<file path="config.mk">
export PLATFORM = asap7
export DESIGN_NAME = resource_pool_lock_flat
export DESIGN_NICKNAME = d
export VERILOG_FILES = /design/src/rtl/resource_pool_lock_if.sv /design/src/rtl/resource_pool_lock.sv /design/src/flat_wrapper.sv
export SDC_FILE = /design/constraint.sdc
export NUM_CORES = 1
export LEC_CHECK = 0
export BUFFER_PORTS_ARGS = -buffer_cell BUFx2_ASAP7_75t_R
export CORE_ASPECT_RATIO = 1.25
export CORE_MARGIN = 2.5
export CORE_UTILIZATION = 49
export CORNER = TC
export CTS_BUF_LIST = BUFx2_ASAP7_75t_R
export DETAILED_ROUTE_END_ITERATION = 6
export PLACE_DENSITY = 0.8
export SYNTH_ARGS = -nofsm -noshare
export SYNTH_HDL_FRONTEND = slang
export SYNTH_SLANG_ARGS = --single-unit
</file>
<file path="constraint.sdc">
# times in ps, capacitances in fF
create_clock -name clk -period 500 [get_ports clk]
set_clock_uncertainty 15 [all_clocks]
set_input_delay 50 -clock clk [delete_from_list [all_inputs] [get_ports clk]]
set_output_delay 50 -clock clk [all_outputs]
set_load 2 [all_outputs]
</file>
<file path="src/rtl/resource_pool_lock_if.sv">
// rtl/resource_pool_lock_if.sv - SIC-side request/grant bundle for resource_pool_lock
//
// Signals (NUM_SICS requesters, NUM_UNITS pooled units, ID_WIDTH issue IDs):
//   req                  per-SIC request
//   req_issue_id         per-SIC issue ID of the requesting packet
//   release_lock         per-SIC one-cycle release pulse
//   grant                per-SIC: holds a unit and req is high
//   grant_unit           per-SIC unit index held (0 when not holding)
//   unit_busy            per-unit held flag
//   unit_owner           per-unit owning SIC (0 when free)
//   err_spurious_release sticky: release seen from a SIC holding nothing
// Modports: master = SIC side (drives requests), slave = lock block.

interface resource_pool_lock_if #(
    parameter int NUM_SICS  = 4,
    parameter int NUM_UNITS = 2,
    parameter int ID_WIDTH  = 4
) ();
    localparam int UW = (NUM_UNITS > 1) ? $clog2(NUM_UNITS) : 1;
    localparam int SW = (NUM_SICS > 1) ? $clog2(NUM_SICS) : 1;

    logic [NUM_SICS-1:0]                req;
    logic [NUM_SICS-1:0][ID_WIDTH-1:0]  req_issue_id;
    logic [NUM_SICS-1:0]                release_lock;
    logic [NUM_SICS-1:0]                grant;
    logic [NUM_SICS-1:0][UW-1:0]        grant_unit;
    logic [NUM_UNITS-1:0]               unit_busy;
    logic [NUM_UNITS-1:0][SW-1:0]       unit_owner;
    logic                               err_spurious_release;

    modport master (
        output req, req_issue_id, release_lock,
        input  grant, grant_unit, unit_busy, unit_owner, err_spurious_release
    );

    modport slave (
        input  req, req_issue_id, release_lock,
        output grant, grant_unit, unit_busy, unit_owner, err_spurious_release
    );
endinterface

</file>
<file path="src/rtl/resource_pool_lock.sv">
// rtl/resource_pool_lock.sv - arbitrated ownership lock for a pool of identical units
//
// Ports:
//   clk    clock
//   rst_n  asynchronous active-low reset; frees every unit and clears the error flag
//   bus    resource_pool_lock_if.slave (requests in; grants, unit table, error out)
// Build option:
//   RPL_AGE_PRIORITY_EN defined   -> winners ordered oldest issue ID first
//                                    (wrap-around compare, ties to lower SIC index)
//   RPL_AGE_PRIORITY_EN undefined -> round-robin from a registered pointer,
//                                    issue IDs ignored

module resource_pool_lock #(
    parameter int NUM_SICS  = 4,
    parameter int NUM_UNITS = 2,
    parameter int ID_WIDTH  = 4
) (
    input  logic                  clk,
    input  logic                  rst_n,
    resource_pool_lock_if.slave   bus
);
    localparam int UW = (NUM_UNITS > 1) ? $clog2(NUM_UNITS) : 1;
    localparam int SW = (NUM_SICS > 1) ? $clog2(NUM_SICS) : 1;

    typedef enum logic {
        U_FREE = 1'b0,
        U_HELD = 1'b1
    } unit_state_t;

    unit_state_t                   unit_st     [NUM_UNITS];
    unit_state_t                   unit_st_nxt [NUM_UNITS];
    logic [NUM_UNITS-1:0][SW-1:0]  unit_own;
    logic [NUM_UNITS-1:0][SW-1:0]  unit_own_nxt;
    logic                          err_q;
    logic                          err_nxt;

    logic [NUM_SICS-1:0]           holding;
    logic [NUM_SICS-1:0][UW-1:0]   hold_unit;

`ifndef RPL_AGE_PRIORITY_EN
    logic [SW-1:0]                 rr_ptr;
    logic [SW-1:0]                 rr_ptr_nxt;
`endif

`ifdef RPL_AGE_PRIORITY_EN
    // A is older than B when (A - B) mod 2^ID_WIDTH has its top bit set.
    function automatic logic is_older(input logic [ID_WIDTH-1:0] a,
                                      input logic [ID_WIDTH-1:0] b);
        logic [ID_WIDTH-1:0] diff;
        diff = a - b;
        return diff[ID_WIDTH-1];
    endfunction
`endif

    // Per-SIC view of the unit table; a SIC owns at most one unit.
    always_comb begin
        holding   = '0;
        hold_unit = '0;
        for (int u = 0; u < NUM_UNITS; u++) begin
            for (int i = 0; i < NUM_SICS; i++) begin
                if (unit_st[u] == U_HELD && unit_own[u] == SW'(i)) begin
                    holding[i]   = 1'b1;
                    hold_unit[i] = UW'(u);
                end
            end
        end
    end

    always_ff @(posedge clk or negedge rst_n) begin
        if (!rst_n) begin
            for (int u = 0; u < NUM_UNITS; u++) begin
                unit_st[u] <= U_FREE;
            end
            unit_own <= '0;
            err_q    <= 1'b0;
`ifndef RPL_AGE_PRIORITY_EN
            rr_ptr   <= '0;
`endif
        end else begin
            for (int u = 0; u < NUM_UNITS; u++) begin
                unit_st[u] <= unit_st_nxt[u];
            end
            unit_own <= unit_own_nxt;
            err_q    <= err_nxt;
`ifndef RPL_AGE_PRIORITY_EN
            rr_ptr   <= rr_ptr_nxt;
`endif
        end
    end

    always_comb begin
        logic [NUM_SICS-1:0] remaining;
        logic                found;
        logic [SW-1:0]       best;
`ifndef RPL_AGE_PRIORITY_EN
        logic                alloc_any;
        logic [SW-1:0]       last_win;
        logic [SW-1:0]       idx;
`endif
        for (int u = 0; u < NUM_UNITS; u++) begin
            unit_st_nxt[u] = unit_st[u];
        end
        unit_own_nxt = unit_own;
        err_nxt      = err_q | (|(bus.release_lock & ~holding));
        remaining    = bus.req & ~holding & ~bus.release_lock;
        found        = 1'b0;
        best         = '0;
`ifndef RPL_AGE_PRIORITY_EN
        rr_ptr_nxt   = rr_ptr;
        alloc_any    = 1'b0;
        last_win     = '0;
        idx          = '0;
`endif

        // Owner releases first so the freed unit joins this cycle's free set.
        for (int u = 0; u < NUM_UNITS; u++) begin
            if (unit_st[u] == U_HELD && bus.release_lock[unit_own[u]]) begin
                unit_st_nxt[u]  = U_FREE;
                unit_own_nxt[u] = '0;
            end
        end

        // Walking units in index order hands the k-th winner the k-th lowest free unit.
        for (int u = 0; u < NUM_UNITS; u++) begin
            if (unit_st_nxt[u] == U_FREE) begin
                found = 1'b0;
                best  = '0;
`ifdef RPL_AGE_PRIORITY_EN
                // Strictly-older replaces, so equal IDs keep the lower index.
                for (int i = 0; i < NUM_SICS; i++) begin
                    if (remaining[i] &&
                        (!found || is_older(bus.req_issue_id[i], bus.req_issue_id[best]))) begin
                        found = 1'b1;
                        best  = SW'(i);
                    end
                end
`else
                for (int j = 0; j < NUM_SICS; j++) begin
                    idx = SW'((int'(rr_ptr) + j) % NUM_SICS);
                    if (!found && remaining[idx]) begin
                        found = 1'b1;
                        best  = idx;
                    end
                end
`endif
                if (found) begin
                    unit_st_nxt[u]  = U_HELD;
                    unit_own_nxt[u] = best;
                    remaining[best] = 1'b0;
`ifndef RPL_AGE_PRIORITY_EN
                    alloc_any       = 1'b1;
                    last_win        = best;
`endif
                end
            end
        end

`ifndef RPL_AGE_PRIORITY_EN
        if (alloc_any) begin
            rr_ptr_nxt = SW'((int'(last_win) + 1) % NUM_SICS);
        end
`endif
    end

    always_comb begin
        bus.unit_busy  = '0;
        bus.unit_owner = '0;
        for (int u = 0; u < NUM_UNITS; u++) begin
            bus.unit_busy[u]  = (unit_st[u] == U_HELD);
            bus.unit_owner[u] = (unit_st[u] == U_HELD) ? unit_own[u] : '0;
        end
    end

    assign bus.grant                = holding & bus.req;
    assign bus.grant_unit           = hold_unit;
    assign bus.err_spurious_release = err_q;

endmodule
</file>
<file path="src/flat_wrapper.sv">
// flat-port wrapper written by rule: the top's interface ports become plain ports
module resource_pool_lock_flat 
#(
    parameter int NUM_SICS  = 4,
    parameter int NUM_UNITS = 2,
    parameter int ID_WIDTH  = 4
)
  (clk, rst_n, bus_req, bus_req_issue_id, bus_release_lock, bus_grant, bus_grant_unit, bus_unit_busy, bus_unit_owner, bus_err_spurious_release);
  resource_pool_lock_if #(.NUM_SICS(NUM_SICS), .NUM_UNITS(NUM_UNITS), .ID_WIDTH(ID_WIDTH)) bus_i ();
  input  logic clk;
  input  logic rst_n;
  input wire logic [$bits(bus_i.req)-1:0] bus_req;
  input wire logic [$bits(bus_i.req_issue_id)-1:0] bus_req_issue_id;
  input wire logic [$bits(bus_i.release_lock)-1:0] bus_release_lock;
  output wire logic [$bits(bus_i.grant)-1:0] bus_grant;
  output wire logic [$bits(bus_i.grant_unit)-1:0] bus_grant_unit;
  output wire logic [$bits(bus_i.unit_busy)-1:0] bus_unit_busy;
  output wire logic [$bits(bus_i.unit_owner)-1:0] bus_unit_owner;
  output wire logic [$bits(bus_i.err_spurious_release)-1:0] bus_err_spurious_release;
  assign bus_i.req = bus_req;
  assign bus_i.req_issue_id = bus_req_issue_id;
  assign bus_i.release_lock = bus_release_lock;
  assign bus_grant = bus_i.grant;
  assign bus_grant_unit = bus_i.grant_unit;
  assign bus_unit_busy = bus_i.unit_busy;
  assign bus_unit_owner = bus_i.unit_owner;
  assign bus_err_spurious_release = bus_i.err_spurious_release;
  resource_pool_lock #(.NUM_SICS(NUM_SICS), .NUM_UNITS(NUM_UNITS), .ID_WIDTH(ID_WIDTH)) u_core (.clk(clk), .rst_n(rst_n), .bus(bus_i));
endmodule
</file>
# After elaboration in Yosys (flattened, before gate mapping)
# Cells that the tools add are included.
dict set report totals {
  reg_bits 9
  in_bits 26
  output_inout_bits 15
  word_cells 141
}
dict set report op_classes {
  n_addsub 4
  magnitude_cmp 8
  eq_ne 6
  muxes 82
  n_bitwise 9
  reduce_logical 26
}
# op n
set op_table {}
lappend op_table {{$mux 1} 48}
lappend op_table {{$mux 2} 21}
lappend op_table {{$lt 2x3->1 const B} 7}
lappend op_table {{$and 4x4->4} 5}
lappend op_table {{$bmux 1 s2} 10}
lappend op_table {{$logic_and 1x1->1} 17}
lappend op_table {{$not 4->4} 3}
lappend op_table {{$eq 2x2->1 const B} 4}
lappend op_table {{$mux 4} 2}
lappend op_table {{$logic_not 1->1} 6}
lappend op_table {{$add 2x1->2 const B} 2}
lappend op_table {{$add 2x2->2 const B} 2}
lappend op_table {{$eq 2x1->1 const B} 2}
lappend op_table {{$logic_not 2->1} 2}
lappend op_table {{$reduce_or 4->1} 1}
lappend op_table {{$demux 1 s2} 1}
lappend op_table {{$ge 2x1->1 const B} 1}
lappend op_table {{$or 1x1->1} 1}

# Longest topological paths before layout
# Gate-level depths: netlist (run 1).
dict set report logic_depth {
  depth_word 50
  ltp_mapped 17
  ltp_nobuf 13
}

# Least setup slack after synthesis (run 1)
# No wires, ideal clock.
dict set report synth_path {
  kind {flip-flop to flip-flop}
  from {register u_core.unit_st, in the netlist u_core.bus.unit_busy[0]}
  to {register u_core.rr_ptr[1]}
  setup_time_ps 8.6
  t_arrival_ps 505.9
  t_required_ps 476.4
  path_slack_ps -29.5
  path_stages_with_launch 16
  path_buffers 2
  synth_period_minus_slack_ps 529.5
  path_cell_list {DFFASRHQNx1 OR3x1 AND4x1 BUFx6f OA33x2 OR2x2 AND3x2 OR3x1 AO32x1 BUFx6f OR2x2 AO31x2 XNOR2x1 OA221x2 AO21x1 AO221x2}
}
dict set report synth_via {
  elab_chain_len 49
  word_cells_on_any_way 88
  cone_classes {1 x add/sub; 2 x order compare; 62 x mux; 5 x bitwise; 18 x reduce/logical}
}
# element line_no
set synth_lines {}
lappend synth_lines {{start, declared} resource_pool_lock.sv:30} ;# unit_state_t unit_st [NUM_UNITS];
lappend synth_lines {{start signal, assigned by index} resource_pool_lock.sv:81} ;# unit_st[u] <= unit_st_nxt[u];
lappend synth_lines {{$logic_and 1x1->1} resource_pool_lock.sv:61} ;# if (unit_st[u] == U_HELD && unit_own[u] == SW'(i)) begin
lappend synth_lines {{$mux 1 (2 in series)} resource_pool_lock.sv:61}
lappend synth_lines {{$not 4->4} resource_pool_lock.sv:105} ;# remaining = bus.req & ~holding & ~bus.release_lock;
lappend synth_lines {{$and 4x4->4 (2 in series)} resource_pool_lock.sv:105}
lappend synth_lines {{$bmux 1 s2} resource_pool_lock.sv:140} ;# if (!found && remaining[idx]) begin
lappend synth_lines {{$mux 1 (implied by the code)} resource_pool_lock.sv:140}
lappend synth_lines {{$mux 1} resource_pool_lock.sv:140}
lappend synth_lines {{$mux 1} resource_pool_lock.sv:125} ;# if (unit_st_nxt[u] == U_FREE) begin
lappend synth_lines {{[... 31 more ...]} --}
lappend synth_lines {{$mux 1} resource_pool_lock.sv:125}
lappend synth_lines {{$logic_not 1->1} resource_pool_lock.sv:140}
lappend synth_lines {{$logic_and 1x1->1} resource_pool_lock.sv:140}
lappend synth_lines {{$mux 1} resource_pool_lock.sv:140}
lappend synth_lines {{$mux 1} resource_pool_lock.sv:125}
lappend synth_lines {{$mux 2} resource_pool_lock.sv:146} ;# if (found) begin
lappend synth_lines {{$mux 2} resource_pool_lock.sv:125}
lappend synth_lines {{$add 2x1->2} resource_pool_lock.sv:160} ;# rr_ptr_nxt = SW'((int'(last_win) + 1) % NUM_SICS);
lappend synth_lines {{end signal, assigned} resource_pool_lock.sv:86} ;# rr_ptr <= rr_ptr_nxt;
lappend synth_lines {{end, declared} resource_pool_lock.sv:41} ;# logic [SW-1:0] rr_ptr;
# Several ways; a longest one is shown, not always the timed one. The select of a mux whose other input is x is not followed.
# A chain may end at the register's enable or synchronous reset.

# Worst setup path after layout (run 1)
dict set report layout_path {
  from {register u_core.unit_own[1] (netlist bit)}
  to {register u_core.rr_ptr[1]}
}
dict set report layout_via {
  elab_chain_len 50
  word_cells_on_any_way 94
  cone_classes {1 x add/sub; 2 x order compare; 3 x eq/ne; 64 x mux; 5 x bitwise; 19 x reduce/logical}
}
# element line_no
set layout_lines {}
lappend layout_lines {{start, declared} resource_pool_lock.sv:32} ;# logic [NUM_UNITS-1:0][SW-1:0] unit_own;
lappend layout_lines {{start signal, assigned} resource_pool_lock.sv:83} ;# unit_own <= unit_own_nxt;
lappend layout_lines {{$eq 2x1->1 (tied with other cells)} resource_pool_lock.sv:61}
lappend layout_lines {{$logic_and 1x1->1} resource_pool_lock.sv:61}
lappend layout_lines {{$mux 1 (2 in series)} resource_pool_lock.sv:61}
lappend layout_lines {{$not 4->4} resource_pool_lock.sv:105}
lappend layout_lines {{$and 4x4->4 (2 in series)} resource_pool_lock.sv:105}
lappend layout_lines {{$bmux 1 s2} resource_pool_lock.sv:140}
lappend layout_lines {{$mux 1 (implied by the code)} resource_pool_lock.sv:140}
lappend layout_lines {{$mux 1} resource_pool_lock.sv:140}
lappend layout_lines {{[... 32 more ...]} --}
lappend layout_lines {{$mux 1} resource_pool_lock.sv:125}
lappend layout_lines {{$logic_not 1->1} resource_pool_lock.sv:140}
lappend layout_lines {{$logic_and 1x1->1} resource_pool_lock.sv:140}
lappend layout_lines {{$mux 1} resource_pool_lock.sv:140}
lappend layout_lines {{$mux 1} resource_pool_lock.sv:125}
lappend layout_lines {{$mux 2} resource_pool_lock.sv:146}
lappend layout_lines {{$mux 2} resource_pool_lock.sv:125}
lappend layout_lines {{$add 2x1->2} resource_pool_lock.sv:160}
# Several ways; a longest one is shown, not always the timed one. The select of a mux whose other input is x is not followed.

==> impl_metrics.yaml, run 1 <==
worst_setup_path:
  slowest_delay_ps: 81
  rr_startpoint: "u_core.unit_own[1]"
  crit_fanout: 6
  crit_buf_inv: 2
  cp-start-kind: "register"
  reg2reg_setup_slack_ps: -12
  critical_path.top_delay_family: "compound AO/OA/AOI/OAI gates"
  path_class: "reg2reg"
  r2r_end: "u_core.rr_ptr[1]"
  setup.worst_path.end_class: "register"
  cpMaxStageDelayCell: "DFFASRHQNx1"
  path_cells: "BUFx3, INVx1, OA33x2, AO32x1, AOI21x1, OAI21x1, OR2x2, AO32x1, OR2x2, AO31x2, XNOR2x1, OA221x2, AO21x1, AO221x2"
  cp.arrival_ps: 529
  required_ps: 518
  r2r_cells: 14
logic_synthesis:
  synthCells: 150
  synth_area_sq_um: 17.7
  async_flop_share_pct: 100
  synthDistinctLibCells: 40
  yosys_most_used_dff: "DFFASRHQNx1"
  ys_ff_latch: 9
  synth_warnings: 1
  yosysSeqAreaShare_pct: 19.3
  syn_avg_cell_area_sq_um: 0.118
run_status:
  outcome: "finished with violations"
  violations: "setup timing"
timing:
  finalHoldViolCount: 0
  rsz0062_at_grt: "true"
  final.period_utilization_pct: 102
  finalSetupViolCount: 1
  final.setup.worst_slack_ps: -11.9
  tightestPinTransition_ps: 62.9
  relSlewSlack_pct: 80.4
  slew_violations: 0
  setup_tns_ps: -11.9
  min_period_ps: 512
  max_freq_mhz: 1950
global_route:
  grt_pass1_wl_microns: 726
  grt_use_m2_pct: 8.01
  grt_max_degree: 10
  top_usage_layer: "M3"
  track_usage_pct: 4.51
  grt_overflow_total: 0
  m3_usage_pct: 10.5
  grt_use_m4_pct: 1.07
  grt_pass1_vias: 1559
hold_path:
  hold_path_class: "in2async"
layout:
  final_cell_count_no_fill: 262
  final_cell_area_sq_um: 23.8
  antenna_cells: 0
  post-route-util_pct: 69.5
  final_nets: 241
  drive_above_1_share_pct: 55.1
  final_cell_mix: "BUFx3 (37), BUFx2 (29), INVx1 (14)"
  n_fill_cell: 191
  area_growth_pct: 34.6
  layout_commonest_cell: "BUFx3"
die:
  start_util_pct: 51.7
  dieWidth_microns: 10.4
  core_area_sq_um: 34.3
  rows: 24
  die_area_sq_um: 122
  ios: 41
  die_h_microns: 11.7
cts:
  clockBufferDepth: 2
  cts_root_buf: "BUFx2"
  cts_sinks: 9
  cts-buffers-inserted: 3
  cts_tree: "done"
  clk_pin_slew_ps: 17
  clk_latency_ps: 38
  htree_levels: 1
route:
  dr.pass1.iters: 4
  drt_iter0_markers: 50
  drt-vias-per-instance: 6.51
  wl_m2_microns: 143
  drtAntennaViolNets: 0
  routed_wl_microns: 469
  dr_wl_m3_microns: 257
  vias: 1706
  avgRoutedWirePerCell_microns: 1.79
  drc: 0
  m4WireLength_microns: 35
placement:
  gp_congestion: 0.512
  dpl_cell_area_sq_um: 22.9
  port_buffers: 24
  place_hpwl_microns: 402
  dp.cells: 251
pwr:
  p_per_area_nw_per_um2: 14300
  finalPower_w: 0.000340
  worst_ir_drop_vdd_mv: 6.24
  cellLeakagePower_nw: 20.4
flow_run:
  drv_cap: 0
==> Yosys cell counts (3+ instances only) <==
cell type,count,area (sq um)
INVx1,14,0.612
AND2x2,13,1.14
AO21x1,11,0.962
DFFASRHQNx1,9,3.41
NAND2x1,9,0.787
NOR2x1,8,0.700
OR3x1,8,0.700
AO32x1,6,0.700
OA21x2,6,0.612
OR2x2,6,0.525
AND3x1,5,0.437
AOI21x1,5,0.583
BUFx6f,5,0.729
OA211x2,5,0.583
BUFx3,4,0.350
OAI21x1,4,0.467
OA33x2,3,0.437
==> stage by stage <==
stage / hold slack [ps] / setup slack [ps]
floorplan: 13.8 / -29.0
global placement: 36.1 / -11.0
detailed placement: 36.1 / -18.8
CTS: 7.01 / -7.70
global route: 5.68 / -21.6
finish: 7.28 / -11.9
==> state kept, by name, summed over array words and instances, names as in the netlist <==
register and count:
u_core.bus.err_spurious_release 1, u_core.bus.unit_busy 2, u_core.unit_own 4, u_core.rr_ptr 2
==> final cells by class <==
type	instances	area (sq um)	share of cell area, %
repair buffers	64	5.35	22.4
well taps	48	1.40	5.87
flip-flops and latches	9	3.41	14.3
tie cells	9	0.394	1.65
inverters	16	0.729	3.06
multi-input cells	112	12.3	51.4
clock buffers	4	0.292	1.22
==> worst max-delay path by stage <==
| stage | start | to | slack, ps | cells after the start |
|---|---|---|---|---|
| after floorplan | u_core.bus.unit_busy[0] | u_core.rr_ptr[1] | -29 | 15 |
| after global placement | u_core.unit_own[3] | u_core.rr_ptr[1] | -11 | 13 |
| after detailed placement | u_core.unit_own[3] | u_core.rr_ptr[1] | -19 | 13 |
| after CTS | u_core.unit_own[2] | u_core.rr_ptr[1] | -8 | 13 |
| after global routing | u_core.bus.unit_busy[1] | u_core.rr_ptr[1] | -22 | 14 |
| final | u_core.unit_own[1] | u_core.rr_ptr[1] | -12 | 14 |
==> routing by layer <==
| metal | vias to the layer above | part of all wire [%] |
|---|---|---|
| M7 | - | 0 |
| M6 | 0 | 0 |
| M3 | 120 | 55 |
| M5 | 0 | 6.8 |
| M4 | 28 | 7.5 |
| M1 | 654 | - |
| M2 | 904 | 30 |
==> power by group <==
part / switching (W) / leakage, nW / total, W / internal [W]
registers: 0.00000920 / 1.59 / 0.0000419 / 0.0000327
clock network: 0.00000687 / 0.273 / 0.0000149 / 0.00000807
logic: 0.000134 / 18.5 / 0.000283 / 0.000149
total: 0.000150 / 20.4 / 0.000340 / 0.000190
==> kinds of logic (layout without fill, tap and decap cells) <==
family | count (synthesis) | after routing | synth area share, %
simple gates | 58 | 58 | 30.9
compound gates | 50 | 50 | 34.2
buf+inv | 28 | 84 | 11.7
flops | 9 | 9 | 19.3
xor+xnor | 4 | 4 | 3.70
other cells | 1 | 9 | 0.247
==> timing repair <==
| item | in CTS | in global routing |
|---|---|---|
| cloned | 0 | 0 |
| setup endpoints to repair | 1 | 1 |
| pin swaps | 10 | 1 |
| setup buffers | 5 | 1 |
| hold buffers | 1 | 0 |
| hold endpoints to repair | 9 | 0 |
| resized for setup | 1 | 1 |
No activity file was read; power rests on OpenSTA's default activity.
==> run 2: changes to the inputs <==
Settings changed: BUFFER_PORTS_ARGS -buffer_cell BUFx2_ASAP7_75t_R to unset, CORE_UTILIZATION 49 to 40, DONT_BUFFER_PORTS set to 1, PLACE_DENSITY 0.8 to 0.59.
==> impl_metrics.yaml, run 2 (same netlist as run 1, synthesis figures left out) <==
global_route:
  grt_overflow_total: 0
  m3_usage_pct: 8.64
  top_usage_layer: "M3"
  grt_use_m4_pct: 1.40
  grt_pass1_vias: 1455
  grt_max_degree: 12
  track_usage_pct: 3.91
  grt_pass1_wl_microns: 687
  grt_use_m2_pct: 7.14
route:
  dr.pass1.iters: 2
  drt_iter0_markers: 62
  vias: 1555
  routed_wl_microns: 445
  avgRoutedWirePerCell_microns: 1.83
  dr_wl_m3_microns: 231
  wl_m2_microns: 153
  drt-vias-per-instance: 6.40
  drtAntennaViolNets: 0
  drc: 0
  m4WireLength_microns: 29
timing:
  max_freq_mhz: 1930
  final.setup.worst_slack_ps: -17.3
  finalSetupViolCount: 1
  rsz0062_at_grt: "true"
  min_period_ps: 517
  slew_violations: 0
  finalHoldViolCount: 0
  relSlewSlack_pct: 79.1
  final.period_utilization_pct: 103
  tightestPinTransition_ps: 66.8
worst_setup_path:
  cp-start-kind: "register"
  setup.worst_path.end_class: "register"
  path_class: "reg2reg"
  crit_fanout: 5
  cp.arrival_ps: 537
  required_ps: 520
layout:
  area_growth_pct: 26.8
  seqCellArea_sq_um: 3.41
  antenna_cells: 0
  multi_input_area_sq_um: 12.2
  final_cell_mix: "BUFx3 (33), INVx1 (14), AND2x2 (13)"
  final_nets: 218
  final_cell_area_sq_um: 22.5
  n_fill_cell: 237
  largest-register: "u_core.unit_own"
  largest_register_ffs: 4
  layout_commonest_cell: "BUFx3"
  drive_above_1_share_pct: 49.7
placement:
  gp_congestion: 0.547
  place_hpwl_microns: 383
  port_buffers: 0
  post-place-ws_ps: -25.5
  dpl_cell_area_sq_um: 21.6
pwr:
  p_per_area_nw_per_um2: 14700
  cellLeakagePower_nw: 18.9
  worst_ir_drop_vdd_mv: 5.26
  finalPower_w: 0.000330
die:
  core_area_sq_um: 41.3
  ios: 41
  die_h_microns: 12.4
  die_area_sq_um: 136
  start_util_pct: 42.9
  rows: 26
  dieWidth_microns: 11.0
flow_run:
  drv_cap: 0
cts:
  cts_tree: "done"
  clk_latency_ps: 39
  clk_pin_slew_ps: 17
  cts_sinks: 9
  cts-buffers-inserted: 3
  htree_levels: 1
  cts_root_buf: "BUFx2"
  clockBufferDepth: 2
hold_path:
  hold_path_class: "in2async"
run_status:
  outcome: "finished with violations"
  violations: "setup timing"
## run 2: path summary, 6_finish.rpt
kind	start	end	slack, ps	cells past startpoint
worst max register to register	u_core.bus.unit_busy[1]	u_core.rr_ptr[1]	-17	13
worst max-delay path	u_core.bus.unit_busy[1]	u_core.rr_ptr[1]	-17	13
min in group clk	bus_release_lock[0]	u_core.bus.err_spurious_release	27	2
max in group asynchronous	rst_n	u_core.bus.unit_busy[0]	449	2
worst min register to register	u_core.bus.err_spurious_release	u_core.bus.err_spurious_release	72	2
worst min-delay path	rst_n	u_core.bus.unit_busy[1]	7	2
## run 2: timing repair
item                                    in CTS  in global routing
endpoints found under the hold margin        9                  0
gates resized for setup                      0                  2
pin swaps                                    5                  1
setup buffers                                2                  2
hold buffers                                 2                  0
endpoints found under the setup margin       1                  3
## run 2: metrics by stage
step | util (%) | setup TNS (ps) | std cells | hold WS, ps
4_1_cts | 53.7 | -19.6 | 241 | 6.23
2_1_floorplan | - | -29.0 | 158 | 13.8
3_3_place_gp | 52.3 | -19.8 | 233 | 14.2
5_1_grt | 54.4 | -27.0 | 243 | 4.81
3_5_place_dp | 52.3 | -25.5 | 233 | 14.2
6_report | 54.4 | -17.3 | 243 | 6.85
## run 2: layout make-up
type / instances / area share [%]
well taps: 52 / 6.75
multi-input cells: 112 / 54.4
clock buffers: 4 / 1.30
flip-flops and latches: 9 / 15.2
tie cells: 9 / 1.75
repair buffers: 41 / 17.4
inverters: 16 / 3.24
## run 2: per-layer routing
metal	vias to the layer above	part of all wire, %
M5	0	7.2
M6	0	0
M7	-	0
M3	79	52
M1	609	-
M2	844	34
M4	23	6.5
## run 2: critical path, stage by stage (launching register included)
cell         delay [ps]
DFFASRHQNx1          80
INVx2                21
AO33x2               52
OA33x2               39
OA21x2               29
OA21x2               28
OR3x1                32
AO32x1               43
OR2x2                29
AO31x2               20
XNOR2x1              27
OA221x2              40
AO21x1               22
AO221x2              35
## run 2: where the power goes
| part | total (W) | internal [W] | leakage, nW | switching (W) |
|---|---|---|---|---|
| clock | 0.0000153 | 0.00000807 | 0.273 | 0.00000720 |
| sequential | 0.0000424 | 0.0000327 | 1.59 | 0.00000971 |
| combinational | 0.000272 | 0.000143 | 17.0 | 0.000129 |
==> run 3: changes to the inputs <==
Settings changed: CORE_UTILIZATION 40 to 25, PLACE_DENSITY 0.59 to 0.42.
==> impl_metrics.yaml, run 3 (same netlist as run 1, synthesis figures left out) <==
pwr:
  p_per_area_nw_per_um2: 14200
  worst_ir_drop_vdd_mv: 2.17
  cellLeakagePower_nw: 18.6
timing:
  final.period_utilization_pct: 102
  final.setup.worst_slack_ps: -8.56
  relSlewSlack_pct: 81.5
  finalHoldViolCount: 0
  setup_tns_ps: -8.56
  min_period_ps: 509
  slew_violations: 0
  max_freq_mhz: 1970
  tightestPinTransition_ps: 59.3
  finalSetupViolCount: 1
  rsz0062_at_grt: "true"
worst_setup_path:
  cp.arrival_ps: 528
  rr_startpoint: "u_core.bus.unit_busy[1]"
  r2r_end: "u_core.rr_ptr[1]"
  reg2reg_setup_slack_ps: -9
  setup.worst_path.end_class: "register"
  r2r_cells: 13
  cp-start-kind: "register"
  crit_fanout: 5
  path_class: "reg2reg"
  required_ps: 519
cts:
  cts_sinks: 9
  htree_levels: 1
  clockBufferDepth: 2
  cts_tree: "done"
  clk_latency_ps: 38
  clk_pin_slew_ps: 17
  cts_root_buf: "BUFx2"
  cts-buffers-inserted: 3
die:
  core_area_sq_um: 68.4
  die_area_sq_um: 181
  dieWidth_microns: 12.5
  die_h_microns: 14.4
  rows: 34
  start_util_pct: 25.9
  ios: 41
route:
  routed_wl_microns: 483
  wl_m2_microns: 159
  drt_iter0_markers: 25
  drt-vias-per-instance: 5.99
  drtAntennaViolNets: 0
  m4WireLength_microns: 36
  dr.pass1.iters: 4
  drc: 0
  avgRoutedWirePerCell_microns: 1.86
  vias: 1552
  dr_wl_m3_microns: 260
layout:
  drive_above_1_share_pct: 49.2
  layout_commonest_cell: "BUFx3"
  final_cell_mix: "BUFx3 (35), INVx1 (14), AND2x2 (13)"
  antenna_cells: 0
  final_cell_area_sq_um: 22.8
  area_growth_pct: 28.7
  largest_register_ffs: 4
  largest-register: "u_core.unit_own"
  final_nets: 218
run_status:
  outcome: "finished with violations"
  violations: "setup timing"
global_route:
  track_usage_pct: 3.18
  grt_pass1_vias: 1496
  grt_max_degree: 10
  grt_pass1_wl_microns: 741
  grt_overflow_total: 0
flow_run:
  drv_cap: 0
hold_path:
  hold_path_class: "in2async"
placement:
  place_hpwl_microns: 420
  gp_congestion: 0.528
  port_buffers: 0
  dpl_cell_area_sq_um: 22.0
[run 3: changes by cell type in the layout (fill, tap and decap cells not counted)]
cell / before / now
BUFx3: 33 / 35
AO32x1: 5 / 6
BUFx6f: 6 / 4
AO32x2: 3 / 2
[run 3: cell type report]
| cell class | count | area (sq um) |
|---|---|---|
| Fill cell | 366 | 45.6 |
| Multi-Input combinational cell | 112 | 12.2 |
| Timing Repair Buffer | 41 | 3.79 |
| Sequential cell | 9 | 3.41 |
| Tap cell | 68 | 1.98 |
| Inverter | 16 | 0.729 |
| Tie cell | 9 | 0.394 |
| Clock buffer | 4 | 0.292 |
[run 3: how the worst max path moves through the flow]
stage               depth (start not counted)          endpoint                     from  slack, ps
global route                               14  u_core.rr_ptr[1]  u_core.bus.unit_busy[1]        -20
global placement                           13  u_core.rr_ptr[1]       u_core.unit_own[2]        -18
floorplan                                  15  u_core.rr_ptr[1]  u_core.bus.unit_busy[0]        -29
CTS                                        13  u_core.rr_ptr[1]  u_core.bus.unit_busy[1]         -8
finish                                     13  u_core.rr_ptr[1]  u_core.bus.unit_busy[1]         -9
detailed placement                         13  u_core.rr_ptr[1]       u_core.unit_own[2]        -22
[run 3: report_power, final]
group / switching, W / internal (W) / total (W) / leakage, nW
clock network: 0.00000712 / 0.00000808 / 0.0000152 / 0.273
logic: 0.000132 / 0.000138 / 0.000269 / 16.7
registers: 0.00000737 / 0.0000326 / 0.0000400 / 1.59
total: 0.000146 / 0.000179 / 0.000325 / 18.6
[run 3: what timing repair did]
action,4_1_cts,5_1_grt
endpoints found under the setup margin,1,1
pin swaps,7,2
setup buffers,3,0
hold buffers,2,0
endpoints found under the hold margin,9,0
gates resized for setup,0,1
[run 3: metal layers]
layer	share of wire (%)	up-vias	GRT usage (%)
M1	-	608	-
M6	0	0	0
M4	7.5	26	1.04
M2	33	844	5.74
M3	54	74	7.27
M7	0	-	0
M5	5.2	0	1.15
[run 3: critical path, stage by stage, from the launching register on]
cell         delay (ps)
DFFASRHQNx1          78
INVx2                18
AO32x1               43
OA33x2               44
OA21x2               29
OA21x2               28
OR3x1                31
AO32x1               43
OR2x2                29
AO31x2               20
XNOR2x1              27
OA221x2              40
AO21x1               21
AO221x2              35
[run 3: metrics by stage]
step                      utilization (%)  hold slack, ps  power, W  cells  setup WS, ps
after CTS                            33.3            6.66  0.000326    259         -8.00
after detailed placement             32.2            14.2  0.000306    250         -21.8
final                                33.3            7.96  0.000325    259         -8.56
after floorplan                         -            13.8  0.000249    158         -29.0
after global routing                 33.3            6.44  0.000338    259         -20.1
after global placement               32.2            14.2  0.000303    250         -18.1
